**config.mk**
```make
export PLATFORM = asap7
export DESIGN_NAME = mem_rd_stream
export DESIGN_NICKNAME = d
export VERILOG_FILES = /design/src/rtl/mem_rd_stream.sv
export SDC_FILE = /design/constraint.sdc
export NUM_CORES = 1
export LEC_CHECK = 0
export ABC_CLOCK_PERIOD_IN_PS = 1220
export BUFFER_PORTS_ARGS = -buffer_cell BUFx2_ASAP7_75t_R
export CORE_ASPECT_RATIO = 0.7
export CORE_MARGIN = 0.75
export CORE_UTILIZATION = 45
export CORNER = WC
export DETAILED_ROUTE_END_ITERATION = 12
export PLACE_DENSITY_LB_ADDON = 0.08
export SLEW_MARGIN = 10
export SYNTH_ARGS = -nofsm -noshare
export SYNTH_HDL_FRONTEND = slang
export SYNTH_SLANG_ARGS = --single-unit
```
**constraint.sdc**
```tcl
# times in ps, capacitances in fF
create_clock -name clk -period 1220 [get_ports clk]
set_clock_uncertainty 5 [all_clocks]
set_input_delay 61 -clock clk [delete_from_list [all_inputs] [get_ports clk]]
set_output_delay 61 -clock clk [all_outputs]
set_load 5 [all_outputs]
```
**src/rtl/mem_rd_stream.sv**
```systemverilog
// Read-side sequencer: walks a memory read port over [base, base+len) and
// streams the words out over valid/ready, flagging the last beat.
//
// Ports:
//   clk, rst              clock, async active-high reset
//   start, base_addr, len transfer request (sampled only when idle)
//   busy, done            transfer in progress / one-cycle completion pulse
//   rd_addr, rd_data      memory read port (data is combinational on addr)
//   out_valid, out_ready  stream handshake
//   out_data, out_last    stream payload and final-beat marker
module mem_rd_stream #(
  parameter int ADDRW = 10,
  parameter int DATAW = 8
) (
  input  logic             clk,
  input  logic             rst,
  input  logic             start,
  input  logic [ADDRW-1:0] base_addr,
  input  logic [ADDRW:0]   len,
  output logic             busy,
  output logic             done,
  output logic [ADDRW-1:0] rd_addr,
  input  logic [DATAW-1:0] rd_data,
  output logic             out_valid,
  input  logic             out_ready,
  output logic [DATAW-1:0] out_data,
  output logic             out_last
);

  localparam logic [1:0] IDLE = 2'd0;
  localparam logic [1:0] RUN  = 2'd1;
  localparam logic [1:0] LAST = 2'd2;

  localparam logic [ADDRW:0]   REM_ONE = (ADDRW+1)'(1);
  localparam logic [ADDRW-1:0] ADR_ONE = ADDRW'(1);

  logic [1:0]     state;
  logic [ADDRW:0] rem;
  logic           load;
  logic           rem_is_one;

  // Output register is free, or its beat leaves this cycle.
  assign load       = !out_valid || out_ready;
  assign rem_is_one = (rem == REM_ONE);
  assign busy       = (state != IDLE);

  always_ff @(posedge clk or posedge rst) begin
    if (rst) begin
      state     <= IDLE;
      done      <= 1'b0;
      rd_addr   <= '0;
      rem       <= '0;
      out_valid <= 1'b0;
      out_data  <= '0;
      out_last  <= 1'b0;
    end else begin
      done <= 1'b0;
      unique case (state)
        IDLE: begin
          if (start) begin
            if (len != '0) begin
              rd_addr <= base_addr;
              rem     <= len;
              state   <= RUN;
            end else begin
              done <= 1'b1;
            end
          end
        end
        RUN: begin
          if (load) begin
            out_data  <= rd_data;
            out_valid <= 1'b1;
            out_last  <= rem_is_one;
            rd_addr   <= rd_addr + ADR_ONE;
            rem       <= rem - REM_ONE;
            if (rem_is_one) begin
              state <= LAST;
            end
          end
        end
        LAST: begin
          // Final beat is held here until taken.
          if (out_ready) begin
            out_valid <= 1'b0;
            out_last  <= 1'b0;
            done      <= 1'b1;
            state     <= IDLE;
          end
        end
        default: begin
          state <= IDLE;
        end
      endcase
    end
  end

endmodule

```
==> results of run 1 <==
[power breakdown]
group / switching [W] / internal (W) / total [W]
clock network: 0.00000849 / 0.00000871 / 0.0000172
registers: 0.00000833 / 0.0000358 / 0.0000442
logic: 0.0000220 / 0.0000194 / 0.0000416
[worst max-delay path by stage]
stage	start	to	slack, ps	cells past startpoint
final	state[0]$_DFFE_PP0P_	rem[5]$_DFFE_PP0P_	546	7
after floorplan	state[0]$_DFFE_PP0P_	out_data[0]$_DFFE_PP0P_	814	6
after global placement	state[0]$_DFFE_PP0P_	rd_addr[9]$_DFFE_PP0P_	568	5
after detailed placement	state[0]$_DFFE_PP0P_	rd_addr[9]$_DFFE_PP0P_	557	5
after global routing	state[0]$_DFFE_PP0P_	rem[5]$_DFFE_PP0P_	519	7
after CTS	state[0]$_DFFE_PP0P_	rem[7]$_DFFE_PP0P_	551	5
[metrics by stage]
stage | instance area [um2] | power (W) | utilization [%] | instances
floorplan | 30.5 | 0.0000772 | - | 250
CTS | 35.7 | 0.000103 | 57.6 | 348
global placement | 34.8 | 0.0000858 | 56.1 | 339
global route | 36.6 | 0.000107 | 59.1 | 360
detailed placement | 34.8 | 0.0000859 | 56.1 | 339
finish | 36.6 | 0.000103 | 59.1 | 360
[cell type report]
cell class                      count  share of cell area, %
Clock buffer                        8                   2.23
Tie cell                           34                   4.06
Sequential cell                    34                   35.2
Inverter                           39                   4.70
Tap cell                           48                   3.82
Multi-Input combinational cell    130                   36.4
Timing Repair Buffer               67                   13.6
[kinds of logic (layout without fill, tap and decap cells)]
logic type / count (synthesis) / after routing / synth area share, %
AO/OA/AOI/OAI: 89 / 89 / 33.0
buffers and inverters: 52 / 114 / 9.54
AND/OR/NAND/NOR: 41 / 41 / 13.0
flip-flops: 34 / 34 / 44.4
other: 1 / 34 / 0.151
[routing by layer]
layer	part of all wire, %	routed length, um	vias to the layer above	GRT usage (%)
M7	0	0	-	0
M6	0	0	0	0
M5	4.3	27	0	3.31
M4	8.4	53	39	2.87
M3	44	280	146	15.4
M2	43	269	1316	21.9
M1	-	-	913	-
[worst reg2reg max path, stage by stage, from the launching register on]
cell                     delay (ps)
DFFASRHQNx1_ASAP7_75t_R         164
INVx1_ASAP7_75t_R               162
NAND2x1_ASAP7_75t_R              96
BUFx6f_ASAP7_75t_R               58
BUFx3_ASAP7_75t_R                42
AO21x1_ASAP7_75t_R               39
NAND2x1_ASAP7_75t_R              24
AO32x1_ASAP7_75t_R               54
[cell usage after synthesis]
cell and number:
OA211x2_ASAP7_75t_R 3, AOI21x1_ASAP7_75t_R 4, OAI22x1_ASAP7_75t_R 4, NOR2x1_ASAP7_75t_R 2
BUFx6f_ASAP7_75t_R 1, AO32x1_ASAP7_75t_R 7, AND4x1_ASAP7_75t_R 4, OA22x2_ASAP7_75t_R 1
AO22x2_ASAP7_75t_R 1, DFFASRHQNx1_ASAP7_75t_R 34, OR4x1_ASAP7_75t_R 4, AO221x1_ASAP7_75t_R 1
AO22x1_ASAP7_75t_R 1, AND3x1_ASAP7_75t_R 10, BUFx2_ASAP7_75t_R 9, INVx1_ASAP7_75t_R 39
AO21x1_ASAP7_75t_R 30, AND5x1_ASAP7_75t_R 1, BUFx3_ASAP7_75t_R 3, AND2x2_ASAP7_75t_R 4
AOI22x1_ASAP7_75t_R 6, TIEHIx1_ASAP7_75t_R 1, OR3x1_ASAP7_75t_R 9, OA21x2_ASAP7_75t_R 22
NAND2x1_ASAP7_75t_R 5, OR5x1_ASAP7_75t_R 1, OAI21x1_ASAP7_75t_R 9, OR2x2_ASAP7_75t_R 1
[registers in the layout, indices dropped and copies added, names as in the netlist]
name	count
rem	11
done	1
out_last	1
state	2
out_valid	1
out_data	8
rd_addr	10
==> run summary, run 1 <==
Setup slack on the worst reg-to-reg path comes out at 546 ps. For the worst setup path, the data arrival time is 715 ps. The actual slew at the worst max-slew pin came out at 260 ps. The sequential cell area in the final layout is 12.9 um2. Headroom to the max-slew limit came out at 18.6%. The final layout net count came out at 344. The maximum single-stage delay on the critical path is 164 ps.

The remaining global-route overflow came out at 0. The clock passes through at most 2 buffers. The share of synthesized area occupied by flip-flops and latches came out at 44.4%. The die boundary width is 11.1 um.

Of the cells placed in the final design, the portion with a size suffix greater than 1 is 34.6%. For this design, the sink count on the clock tree is 34. The CTS tree is done. The number of vias per cell after detailed routing came out at 6.71. The largest total area in the synthesized netlist belongs to DFFASRHQNx1_ASAP7_75t_R.

The count of mapped cells out of synthesis is 217. The count of final setup violators came out at 0. Summed over all failing endpoints, the final setup total negative slack is 0 ps.

The routed layout has 2414 vias. The pin count of the biggest net entering global routing is 35. Counting instances, the worst hold path has a depth of 3. Leaving out fill and tap cells, the most frequent cell in the layout is BUFx2_ASAP7_75t_R. For this run, design rule violations remaining after detail routing come to 0. The post-CTS setup buffer count came out at 0.

The worst register-to-register path has a depth of 7. The number of library cell types mapped by synthesis came out at 28. The signal on the critical path passes through INVx1 > NAND2x1 > BUFx6f > BUFx3 > AO21x1 > NAND2x1 > AO32x1. The die covers 91.3 um2. The type of the worst min-delay path is primary input to flop. The placeable core region is 61.9 um2.

The worst reg2reg path startpoint is state[0]$_DFFE_PP0P_. The number of global-route vias before repair is 2242. The time the final worst path needs with I/O delays and setup is 674 ps. The I/O pin count is 55.

The endpoint identified for the worst register-to-register timing path is rem[5]$_DFFE_PP0P_. The required time at the endpoint of the critical path came out at 1261 ps. The area added between synthesis and finish came out at 26.1%. The startpoint identified for the worst hold timing path is base_addr[3]. The post-cts sizing count came out at 0. The leakage power total came out at 360 nW. The number of buffer and inverter instances along the worst setup path came out at 3. The highest clock rate came out at 1480 MHz. Power spread over the standard cell area amounts to 2810 nW/um2. The clock latency reported for the late side of the worst-skew pair is 79 ps.

The mapped netlist covers 29.0 um2. The total of flip-flops plus latches after synthesis came out at 34. The share of synthesized area in the top cell type comes to 44.4%. The initial utilization of the core area, before any placement, comes to 46.9%. The CTS root buffer is BUFx2_ASAP7_75t_R. The number of antenna repair diodes is 0. The post-detailed-routing wire length is 630 um.

The sort of element at the end of the critical path is a flop. Buffers inserted to repair hold after CTS numbered 1. The row count is 24. The library cells used most frequently in the layout, excluding fill and tap cells, are 71 x BUFx2_ASAP7_75t_R, 38 x INVx1_ASAP7_75t_R, 34 x DFFASRHQNx1_ASAP7_75t_R, 34 x TIEHIx1_ASAP7_75t_R, 30 x AO21x1_ASAP7_75t_R. The maximum vdd drop came out at 0.000894 V.

The number of buffers created by CTS is 5. The tightest hold margin came out at 7.40 ps. The final setup slack of the worst path came out at 546 ps.

The HPWL after detailed placement is 456 um. The cell with the most instances on the worst path is NAND2x1_ASAP7_75t_R. The clock slew seen by the registers of the worst setup and hold paths came out at 47 ps. The count of TritonRoute iterations in the first routing pass came out at 3. The number of port buffers is 54. On the critical path, the stage with the largest delay is an instance of DFFASRHQNx1_ASAP7_75t_R.

The count of maximum capacitance violations is 0. For hold timing, the worst endpoint is rd_addr[3]$_DFFE_PP0P_. The worst setup path is launched from a flop.

The fraction of the cycle the final worst path needs came out at 55.2%. For this run, the number of Yosys warnings is 1. The wire length of the first global-routing pass came out at 1010 um. Ranked by total cell area, the synthesized netlist is headed by DFFASRHQNx1_ASAP7_75t_R 44%, AO21x1_ASAP7_75t_R 9.0%, OA21x2_ASAP7_75t_R 7.7%. Summing all multi-input logic gate instances after layout gives 13.3 um2. The number of nets still failing antenna checks after routing is 0. The critical setup path kind is flop to flop. The top fanout value on the critical path is 23. The count of H-tree levels built during CTS is 2. Grouping stages by cell kind, the critical path spends the most delay in buffers and inverters. The floorplan die height came out at 8.22 um. The mean instance size in the synthesized netlist came out at 0.134 um2.

The detailed router's first-iteration violation count is 93. The run finished with clean final reports. The placer congestion estimate is 0.554. The number of filler cells placed in the layout came out at 365.

The total global routing track utilization came out at 8.81%. The worst slack at placement came out at 557 ps. Setup repair after global routing left no endpoint under its margin. The number of hold-slack violations in the final timing report is 0. After detailed routing, the average wire length per cell comes to 1.75 um. The count of pins over their slew limit was 0.
Note: power is estimated with default switching activity, not from simulation.
==> run 2: changes to the inputs <==
--- a/config.mk
+++ b/config.mk
@@ -5,7 +5,7 @@
 export SDC_FILE = /design/constraint.sdc
 export NUM_CORES = 1
 export LEC_CHECK = 0
-export ABC_CLOCK_PERIOD_IN_PS = 1220
+export ABC_CLOCK_PERIOD_IN_PS = 660
 export BUFFER_PORTS_ARGS = -buffer_cell BUFx2_ASAP7_75t_R
 export CORE_ASPECT_RATIO = 0.7
 export CORE_MARGIN = 0.75
==> constraint.sdc (replaced) <==
# times in ps, capacitances in fF
create_clock -name clk -period 660 [get_ports clk]
set_clock_uncertainty 5 [all_clocks]
set_input_delay 33 -clock clk [delete_from_list [all_inputs] [get_ports clk]]
set_output_delay 33 -clock clk [all_outputs]
set_load 5 [all_outputs]
==> run 2 against run 1 <==
Register-to-register slack got worse by 440 ps. Largest cell class unchanged. Clock-buffer cell count decreased by 1. Sequential share of layout area down 1.1 points. Worst hold slack worse by 7.3 ps. Largest power group unchanged.
==> run summary, run 2 (synthesis gave the netlist of run 1 again) <==
Outcome: finished clean (unchanged). The type of the worst min-delay path is primary input to async pin (was primary input to flop). The count of maximum capacitance violations is 0 (unchanged). The maximum vdd drop came out at 0.00152 V (was 0.000894 V).

The top fanout value on the critical path is 24 (was 23). The wire length of the first global-routing pass is 1040 um (was 1010 um). The post-detailed-route wirelength per cell is 1.69 um (was 1.75 um). The most frequent standard cell in the layout excluding fill and tap cells is BUFx2_ASAP7_75t_R (unchanged). The post-place instance area is 35.0 um2 (was 34.8 um2). The highest clock rate was 1810 MHz (was 1480 MHz). The floorplan die height came out at 8.22 um (unchanged). The register containing the most flip-flops in the final layout was rem (unchanged). The sort of element at the end of the critical path is a flop (unchanged).

The CTS root buffer is BUFx2_ASAP7_75t_R (unchanged). The CTS tree is done (unchanged). The final setup slack of the worst path came out at 107 ps (was 546 ps). The setup TNS came out at 0 ps (unchanged).

Biggest registers after layout: rem x11, rd_addr x10, out_data x8 (unchanged). The pin count of the biggest net entering global routing is 35 (unchanged). The number of hold-slack violations in the final timing report came out at 0 (unchanged). The length of routed M3 wiring came out at 292 um (was 280 um). The number of vias per cell after detailed routing came out at 6.77 (was 6.71). The post-CTS setup buffer count came out at 0 (unchanged).

The number of port buffers came out at 54 (unchanged). The hold buffer count at cts is 19 (was 1). The post-route DRC violation count was 0 (unchanged).

The die area is 91.3 um2 (unchanged). The maximum single-stage delay on the critical path was 124 ps (was 164 ps). The post-cts sizing count came out at 0 (unchanged). The placer congestion estimate is 0.579 (was 0.554).

The detailed-placement wirelength estimate is 452 um (was 456 um). The M4 wire length came out at 75 um (was 53 um). The critical setup path kind is flop to flop (unchanged). Sequence of cells on the critical path: INVx1 > OA211x2 > OA21x2 > OA211x2 > AO21x1 (was INVx1 > NAND2x1 > BUFx6f > BUFx3 > AO21x1 > NAND2x1 > AO32x1). The via count is 2578 (was 2414).

The largest buffer count on any clock path is 2 (unchanged). The leakage power total came out at 369 nW (was 360 nW). The remaining global-route overflow was 0 (unchanged). The count of final setup violators is 0 (unchanged). The flip-flop count of the largest register, all copies and words added came out at 11 (unchanged). The clock latency reported for the late side of the worst-skew pair came out at 77 ps (was 79 ps). The post-detailed-routing wire length came out at 644 um (was 630 um). The placeable core region came to 61.9 um2 (unchanged). The cell with the most instances on the worst path is OA211x2_ASAP7_75t_R (was NAND2x1_ASAP7_75t_R). The number of nets still failing antenna checks after routing is 0 (unchanged). The number of global-route vias before repair is 2316 (was 2242). The number of buffers created by CTS is 5 (unchanged). The worst slack at placement is 125 ps (was 557 ps).

The fraction of layout cells with a size suffix above 1 was 38.7% (was 34.6%). Commonest cells after routing, fill and taps aside: 95 x BUFx2_ASAP7_75t_R, 38 x INVx1_ASAP7_75t_R, 34 x DFFASRHQNx1_ASAP7_75t_R, 34 x TIEHIx1_ASAP7_75t_R, 30 x AO21x1_ASAP7_75t_R (was 71 x BUFx2_ASAP7_75t_R, 38 x INVx1_ASAP7_75t_R, 34 x DFFASRHQNx1_ASAP7_75t_R, 34 x TIEHIx1_ASAP7_75t_R, 30 x AO21x1_ASAP7_75t_R). The time the final worst path needs with I/O delays and setup is 553 ps (was 674 ps).

The clock slew seen by the registers of the worst setup and hold paths came out at 50 ps (was 47 ps). The row count came out at 24 (unchanged). The element type at the critical path start is a flop (unchanged). The fraction of the cycle the final worst path needs was 83.8% (was 55.2%). The count of pins over their slew limit was 0 (unchanged). The post-layout utilization of the core is 61.1% (was 59.1%). The actual slew at the worst max-slew pin is 241 ps (was 260 ps). The number of sinks handled by clock tree synthesis is 34 (unchanged). The count of TritonRoute iterations in the first routing pass came out at 2 (was 3).

The total power density per cell area came to 4870 nW/um2 (was 2810 nW/um2). The data arrival time of the critical path is 597 ps (was 715 ps). The required time at the endpoint of the critical path was 704 ps (was 1261 ps). The die boundary width is 11.1 um (unchanged). The effective utilization at floorplan is 46.9% (unchanged). RSZ-0062 raised after global routing: false (unchanged).

The number of antenna repair diodes came out at 0 (unchanged). The I/O pin count is 55 (unchanged). The post-route cell area came out at 37.8 um2 (was 36.6 um2). The detailed router's first-iteration violation count is 78 (was 93).

The final layout net count came to 365 (was 344). The total global routing track utilization is 8.85% (was 8.81%). The normalized max-slew margin came out at 24.6% (was 18.6%). The area added between synthesis and finish is 30.3% (was 26.1%). The cell with the biggest individual delay on the critical path is DFFASRHQNx1_ASAP7_75t_R (unchanged).

The detailed-routing wirelength on M2 is 253 um (was 269 um). The count of H-tree levels built during CTS is 2 (unchanged).
==> run 2: cell type report <==
type                    instances  area, um2
flip-flops and latches         34       12.9
repair buffers                 88       6.42
multi-input cells             130       13.3
inverters                      39       1.72
well taps                      48       1.40
tie cells                      34       1.49
clock buffers                   7      0.510
clock inverters                 1     0.0729
fillers                       351       24.1
==> run 2: routing by layer <==
metal | up-vias | track usage (%) | share of wire [%]
M1 | 955 | - | -
M2 | 1371 | 22.3 | 39
M3 | 211 | 16.0 | 45
M4 | 41 | 2.82 | 12
M5 | 0 | 2.36 | 3.6
M6 | 0 | 0 | 0
M7 | - | 0 | 0
==> run 2: worst paths after layout <==
kind	startpoint	end	slack, ps	cells after the start
worst max-delay path	state[0]$_DFFE_PP0P_	rem[8]$_DFFE_PP0P_	107	5
worst min-delay path	rst	out_data[4]$_DFFE_PP0P_	0.06	2
worst max register to register	state[0]$_DFFE_PP0P_	rem[8]$_DFFE_PP0P_	107	5
worst min register to register	out_valid$_DFFE_PP0P_	out_valid$_DFFE_PP0P_	83	1
max in group asynchronous	rst	out_data[1]$_DFFE_PP0P_	594	2
min in group clk	base_addr[9]	rd_addr[9]$_DFFE_PP0P_	3	4
==> run 2: where the power goes <==
| part | switching [W] | total (W) | internal (W) |
|---|---|---|---|
| Clock | 0.0000157 | 0.0000245 | 0.00000885 |
| Combinational | 0.0000406 | 0.0000779 | 0.0000370 |
| Sequential | 0.0000155 | 0.0000818 | 0.0000662 |
==> run 2: critical path, delay by kind of cell, from the launching register on <==
kind	cells	cell delay, ps
buffers and inverters	1	102
AO/OA/AOI/OAI	4	286
flip-flops	1	124
==> run 2: metrics by stage <==
stage                     cells  power, W  hold slack [ps]
after floorplan             250  0.000142             36.0
after global placement      342  0.000158             67.4
after detailed placement    342  0.000158             67.6
after CTS                   369  0.000184            0.474
after global routing        381  0.000192           -0.140
final                       381  0.000184           0.0567
==> run 3: changes to the inputs <==
--- a/config.mk
+++ b/config.mk
@@ -5,7 +5,8 @@
 export SDC_FILE = /design/constraint.sdc
 export NUM_CORES = 1
 export LEC_CHECK = 0
-export ABC_CLOCK_PERIOD_IN_PS = 660
+export ABC_AREA = 1
+export ABC_CLOCK_PERIOD_IN_PS = 460
 export BUFFER_PORTS_ARGS = -buffer_cell BUFx2_ASAP7_75t_R
 export CORE_ASPECT_RATIO = 0.7
 export CORE_MARGIN = 0.75
==> constraint.sdc (replaced) <==
# times in ps, capacitances in fF
create_clock -name clk -period 460 [get_ports clk]
set_clock_uncertainty 5 [all_clocks]
set_input_delay 23 -clock clk [delete_from_list [all_inputs] [get_ports clk]]
set_output_delay 23 -clock clk [all_outputs]
set_load 5 [all_outputs]
==> run 3 against run 2 <==
Cell count increased by 19%. Global-route usage fell by 0.64 points. Register-to-register slack got worse by 71 ps. Via count up 2.9%. Clock power up 36%. First-iteration DRC count is 50% lower. Maximum frequency grew 30%.
==> run summary, run 3 <==
Outcome: finished clean (unchanged). The die boundary width is 12.0 um (was 11.1 um). The post-route DRC violation count was 0 (unchanged).

The tightest hold margin was 7.25 ps (was 0.0567 ps). Most common library cells after synthesis: 43 x NOR2x1_ASAP7_75t_R, 37 x INVx1_ASAP7_75t_R, 34 x DFFASRHQNx1_ASAP7_75t_R, 28 x NAND2x1_ASAP7_75t_R, 21 x AOI21x1_ASAP7_75t_R (was 39 x INVx1_ASAP7_75t_R, 34 x DFFASRHQNx1_ASAP7_75t_R, 30 x AO21x1_ASAP7_75t_R, 22 x OA21x2_ASAP7_75t_R, 10 x AND3x1_ASAP7_75t_R). The number of sinks handled by clock tree synthesis is 34 (unchanged). The clock latency reported for the late side of the worst-skew pair was 76 ps (was 77 ps). The post-synthesis compound-gate area fraction is 22.6% (was 33.0%). The most common cell in the synthesized netlist is NOR2x1_ASAP7_75t_R (was INVx1_ASAP7_75t_R). The actual slew at the worst max-slew pin came out at 232 ps (was 241 ps). The count of H-tree levels built during CTS is 2 (unchanged). The critical register-to-register path endpoint is rd_addr[4]$_DFFE_PP0P_ (was rem[8]$_DFFE_PP0P_).

The placeable core region is 73.2 um2 (was 61.9 um2). The detailed-placement wirelength estimate was 505 um (was 452 um). The total global routing track utilization came to 8.22% (was 8.85%). The minimum setup slack among reg-to-reg paths is 36 ps (was 107 ps). The number of port buffers is 54 (unchanged). The post-synthesis share of cell area spent on xor and xnor gates is 3.72% (was 0%). The I/O pin count was 55 (unchanged). The internal power contribution is 0.000226 W (was 0.000112 W). RSZ-0062 raised after global routing: false (unchanged). The setup TNS came to 0 ps (unchanged). The most frequently used flop master after synthesis was DFFASRHQNx1_ASAP7_75t_R (unchanged). The area share of the leading cell type in the synthesized netlist is 37.4% (was 44.4%).

The effective utilization at floorplan came to 47.1% (was 46.9%). The share of synthesized area occupied by flip-flops and latches is 37.4% (was 44.4%). The most frequent standard cell in the layout excluding fill and tap cells is BUFx2_ASAP7_75t_R (unchanged). The total of warnings raised by yosys is 1 (unchanged).

The main combinational cell family by area after synthesis is simple AND/OR/NAND/NOR gates (was compound AO/OA/AOI/OAI gates). The leakage power total is 438 nW (was 369 nW). The worst hold path cell count came out at 4. The CTS root buffer was BUFx2_ASAP7_75t_R (unchanged). The wire length of the first global-routing pass came out at 1100 um (was 1040 um). The count of final setup violators came out at 0 (unchanged). The count of TritonRoute iterations in the first routing pass came out at 3 (was 2). The number of global-route vias before repair is 2570 (was 2316). The total power density per cell area came out at 9440 nW/um2 (was 4870 nW/um2). The detailed router's first-iteration violation count is 39 (was 78). The simple-gate area share of the yosys netlist was 28.7% (was 13.0%). The total net switching power is 0.000199 W (was 0.0000718 W).

The final layout net count came out at 434 (was 365). The number of buffers created by CTS came out at 5 (unchanged). The area of the mapped netlist is 34.5 um2 (was 29.0 um2). Commonest cells after routing, fill and taps aside: 111 x BUFx2_ASAP7_75t_R, 43 x NOR2x1_ASAP7_75t_R, 35 x INVx1_ASAP7_75t_R (was 95 x BUFx2_ASAP7_75t_R, 38 x INVx1_ASAP7_75t_R, 34 x DFFASRHQNx1_ASAP7_75t_R, 34 x TIEHIx1_ASAP7_75t_R, 30 x AO21x1_ASAP7_75t_R). The number of filler cells placed in the layout came out at 432 (was 351). The row count came out at 26 (was 24).

The element type at the critical path start was a flop (unchanged). The mean instance size in the synthesized netlist came out at 0.132 um2 (was 0.134 um2). Biggest registers after layout: rem x11, rd_addr x10, out_data x8 (unchanged). The die area is 106 um2 (was 91.3 um2).

The number of antenna repair diodes came to 0 (unchanged). The largest buffer count on any clock path was 2 (unchanged). The highest clock rate was 2360 MHz (was 1810 MHz).

For hold timing, the worst endpoint is state[1]$_DFFE_PP0P_. The maximum vdd drop came out at 0.00336 V (was 0.00152 V). The synthesized-area fraction occupied by adder cells is 0% (unchanged). The fraction of layout cells with a size suffix above 1 is 38.2% (was 38.7%). The number of hold-slack violations in the final timing report came out at 0 (unchanged). The flip-flop count of the largest register, all copies and words added came to 11 (unchanged). The type of the worst min-delay path is primary input to flop (was primary input to async pin). The post-detailed-route wirelength per cell came out at 1.47 um (was 1.69 um). The area added between synthesis and finish is 30.7% (was 30.3%). The share of power burned in combinational logic is 61.2% (was 42.3%). The clock power share came out at 7.8% (was 13.3%). Largest cells by area after synthesis: DFFASRHQNx1_ASAP7_75t_R 37%, NOR2x1_ASAP7_75t_R 11%, AOI21x1_ASAP7_75t_R 7.1% (was DFFASRHQNx1_ASAP7_75t_R 44%, AO21x1_ASAP7_75t_R 9.0%, OA21x2_ASAP7_75t_R 7.7%). The fraction of the cycle the final worst path needs is 92.2% (was 83.8%).

The number of nets still failing antenna checks after routing came out at 0 (unchanged). The length of routed M3 wiring came to 297 um (was 292 um). The net switching fraction of the power is 46.7% (was 39.0%). The required time at the endpoint of the critical path is 503 ps (was 704 ps). The number of vias per cell after detailed routing is 5.86 (was 6.77). The count of pins over their slew limit came out at 0 (unchanged). The time the final worst path needs with I/O delays and setup was 424 ps (was 553 ps). The sort of element at the end of the critical path was a flop (unchanged). The remaining global-route overflow is 0 (unchanged).

The worst hold path begins at out_ready. The M4 wire length came to 44 um (was 75 um). The detailed-routing wirelength on M2 is 299 um (was 253 um). The data arrival time of the critical path was 467 ps (was 597 ps). The total of flip-flops plus latches after synthesis came out at 34 (unchanged).

The count of mapped cells out of synthesis is 261 (was 217). The clock slew seen by the registers of the worst setup and hold paths is 44 ps (was 50 ps). The normalized max-slew margin is 27.4% (was 24.6%). The placer congestion estimate was 0.567 (was 0.579). The relative contribution of sequential cells to total power is 31.0% (was 44.4%). The proportion of synthesized flip-flops having asynchronous set or reset came out at 100% (unchanged). The register containing the most flip-flops in the final layout was rem (unchanged).

The post-detailed-routing wire length is 664 um (was 644 um). The top fanout value on the critical path is 14 (was 24). The post-CTS setup buffer count came out at 0 (unchanged).

The via count is 2653 (was 2578). The critical setup path kind was flop to flop (unchanged). The largest area contributor in the netlist was DFFASRHQNx1_ASAP7_75t_R (unchanged). The count of cells along the worst register-to-register path is 8 (was 5). The pin count of the biggest net entering global routing is 35 (unchanged). The count of maximum capacitance violations is 0 (unchanged). The floorplan die height is 8.82 um (was 8.22 um). The worst reg2reg path startpoint was state[1]$_DFFE_PP0P_ (was state[0]$_DFFE_PP0P_). The CTS tree is done (unchanged). The number of library cell types mapped by synthesis is 27 (was 28).
run 3: layout make-up:
class,instances,area (um2),share of cell area (%)
clock buffers,7,0.510,1.13
inverters,39,1.82,4.05
multi-input cells,180,19.0,42.1
flip-flops and latches,34,12.9,28.6
well taps,52,1.52,3.37
tie cells,34,1.49,3.30
repair buffers,107,7.87,17.5
run 3: logic make-up (layout without fill, tap and decap cells):
family / after synthesis / count (layout)
flip-flops: 34 / 34
AO/OA/AOI/OAI: 70 / 70
buffers and inverters: 46 / 153
XOR/XNOR: 8 / 8
other: 1 / 34
AND/OR/NAND/NOR: 102 / 102
run 3: what timing repair did:
item                                   in CTS  in global routing
endpoints found under the hold margin      63                  1
hold buffers                               44                  1
gates resized for setup                     0                  0
run 3: power groups by stage:
stage | logic [W] | clock network, W | registers [W]
after floorplan | 0.000220 | 0 | 0.000130
after global placement | 0.000255 | 0 | 0.000134
after detailed placement | 0.000256 | 0 | 0.000134
after CTS | 0.000261 | 0.0000341 | 0.000132
after global routing | 0.000274 | 0.0000358 | 0.000134
final | 0.000260 | 0.0000332 | 0.000132
run 3: worst max-delay path by stage:
stage / start / endpoint / slack (ps) / cells past startpoint
after floorplan: state[1]$_DFFE_PP0P_ / rd_addr[2]$_DFFE_PP0P_ / 12 / 8
after global placement: state[1]$_DFFE_PP0P_ / rd_addr[4]$_DFFE_PP0P_ / 51 / 8
after detailed placement: state[1]$_DFFE_PP0P_ / rd_addr[2]$_DFFE_PP0P_ / 39 / 8
after CTS: state[1]$_DFFE_PP0P_ / rd_addr[3]$_DFFE_PP0P_ / 36 / 8
after global routing: state[1]$_DFFE_PP0P_ / rem[1]$_DFFE_PP0P_ / 19 / 8
final: state[1]$_DFFE_PP0P_ / rd_addr[4]$_DFFE_PP0P_ / 36 / 8
run 3: through the flow:
| stage | power (W) | worst slack [ps] | instance area (um2) | std cells | utilization [%] |
|---|---|---|---|---|---|
| after CTS | 0.000427 | 35.9 | 45.0 | 452 | 61.5 |
| after detailed placement | 0.000390 | 38.7 | 41.3 | 401 | 56.4 |
| after global placement | 0.000388 | 51.4 | 41.3 | 401 | 56.4 |
| after global routing | 0.000443 | 18.8 | 45.1 | 453 | 61.6 |
| after floorplan | 0.000351 | 11.9 | 35.9 | 294 | - |
| final | 0.000425 | 35.8 | 45.1 | 453 | 61.6 |
run 3: layer usage:
layer	up-vias	global-route usage (%)	part of all wire, %
M1	1071	-	-
M2	1425	21.0	45
M3	114	14.9	45
M4	43	2.26	6.6
M5	0	2.14	3.5
M6	0	0	0
M7	-	0	0
run 3: worst max-delay path, stage by stage (launching register included):
cell	delay, ps
DFFASRHQNx1_ASAP7_75t_R	121
INVx4_ASAP7_75t_R	35
NOR2x2_ASAP7_75t_R	26
AOI22x1_ASAP7_75t_R	30
OAI21x1_ASAP7_75t_R	31
NOR2x2_ASAP7_75t_R	28
BUFx3_ASAP7_75t_R	62
NOR2x1_ASAP7_75t_R	32
AOI21x1_ASAP7_75t_R	23
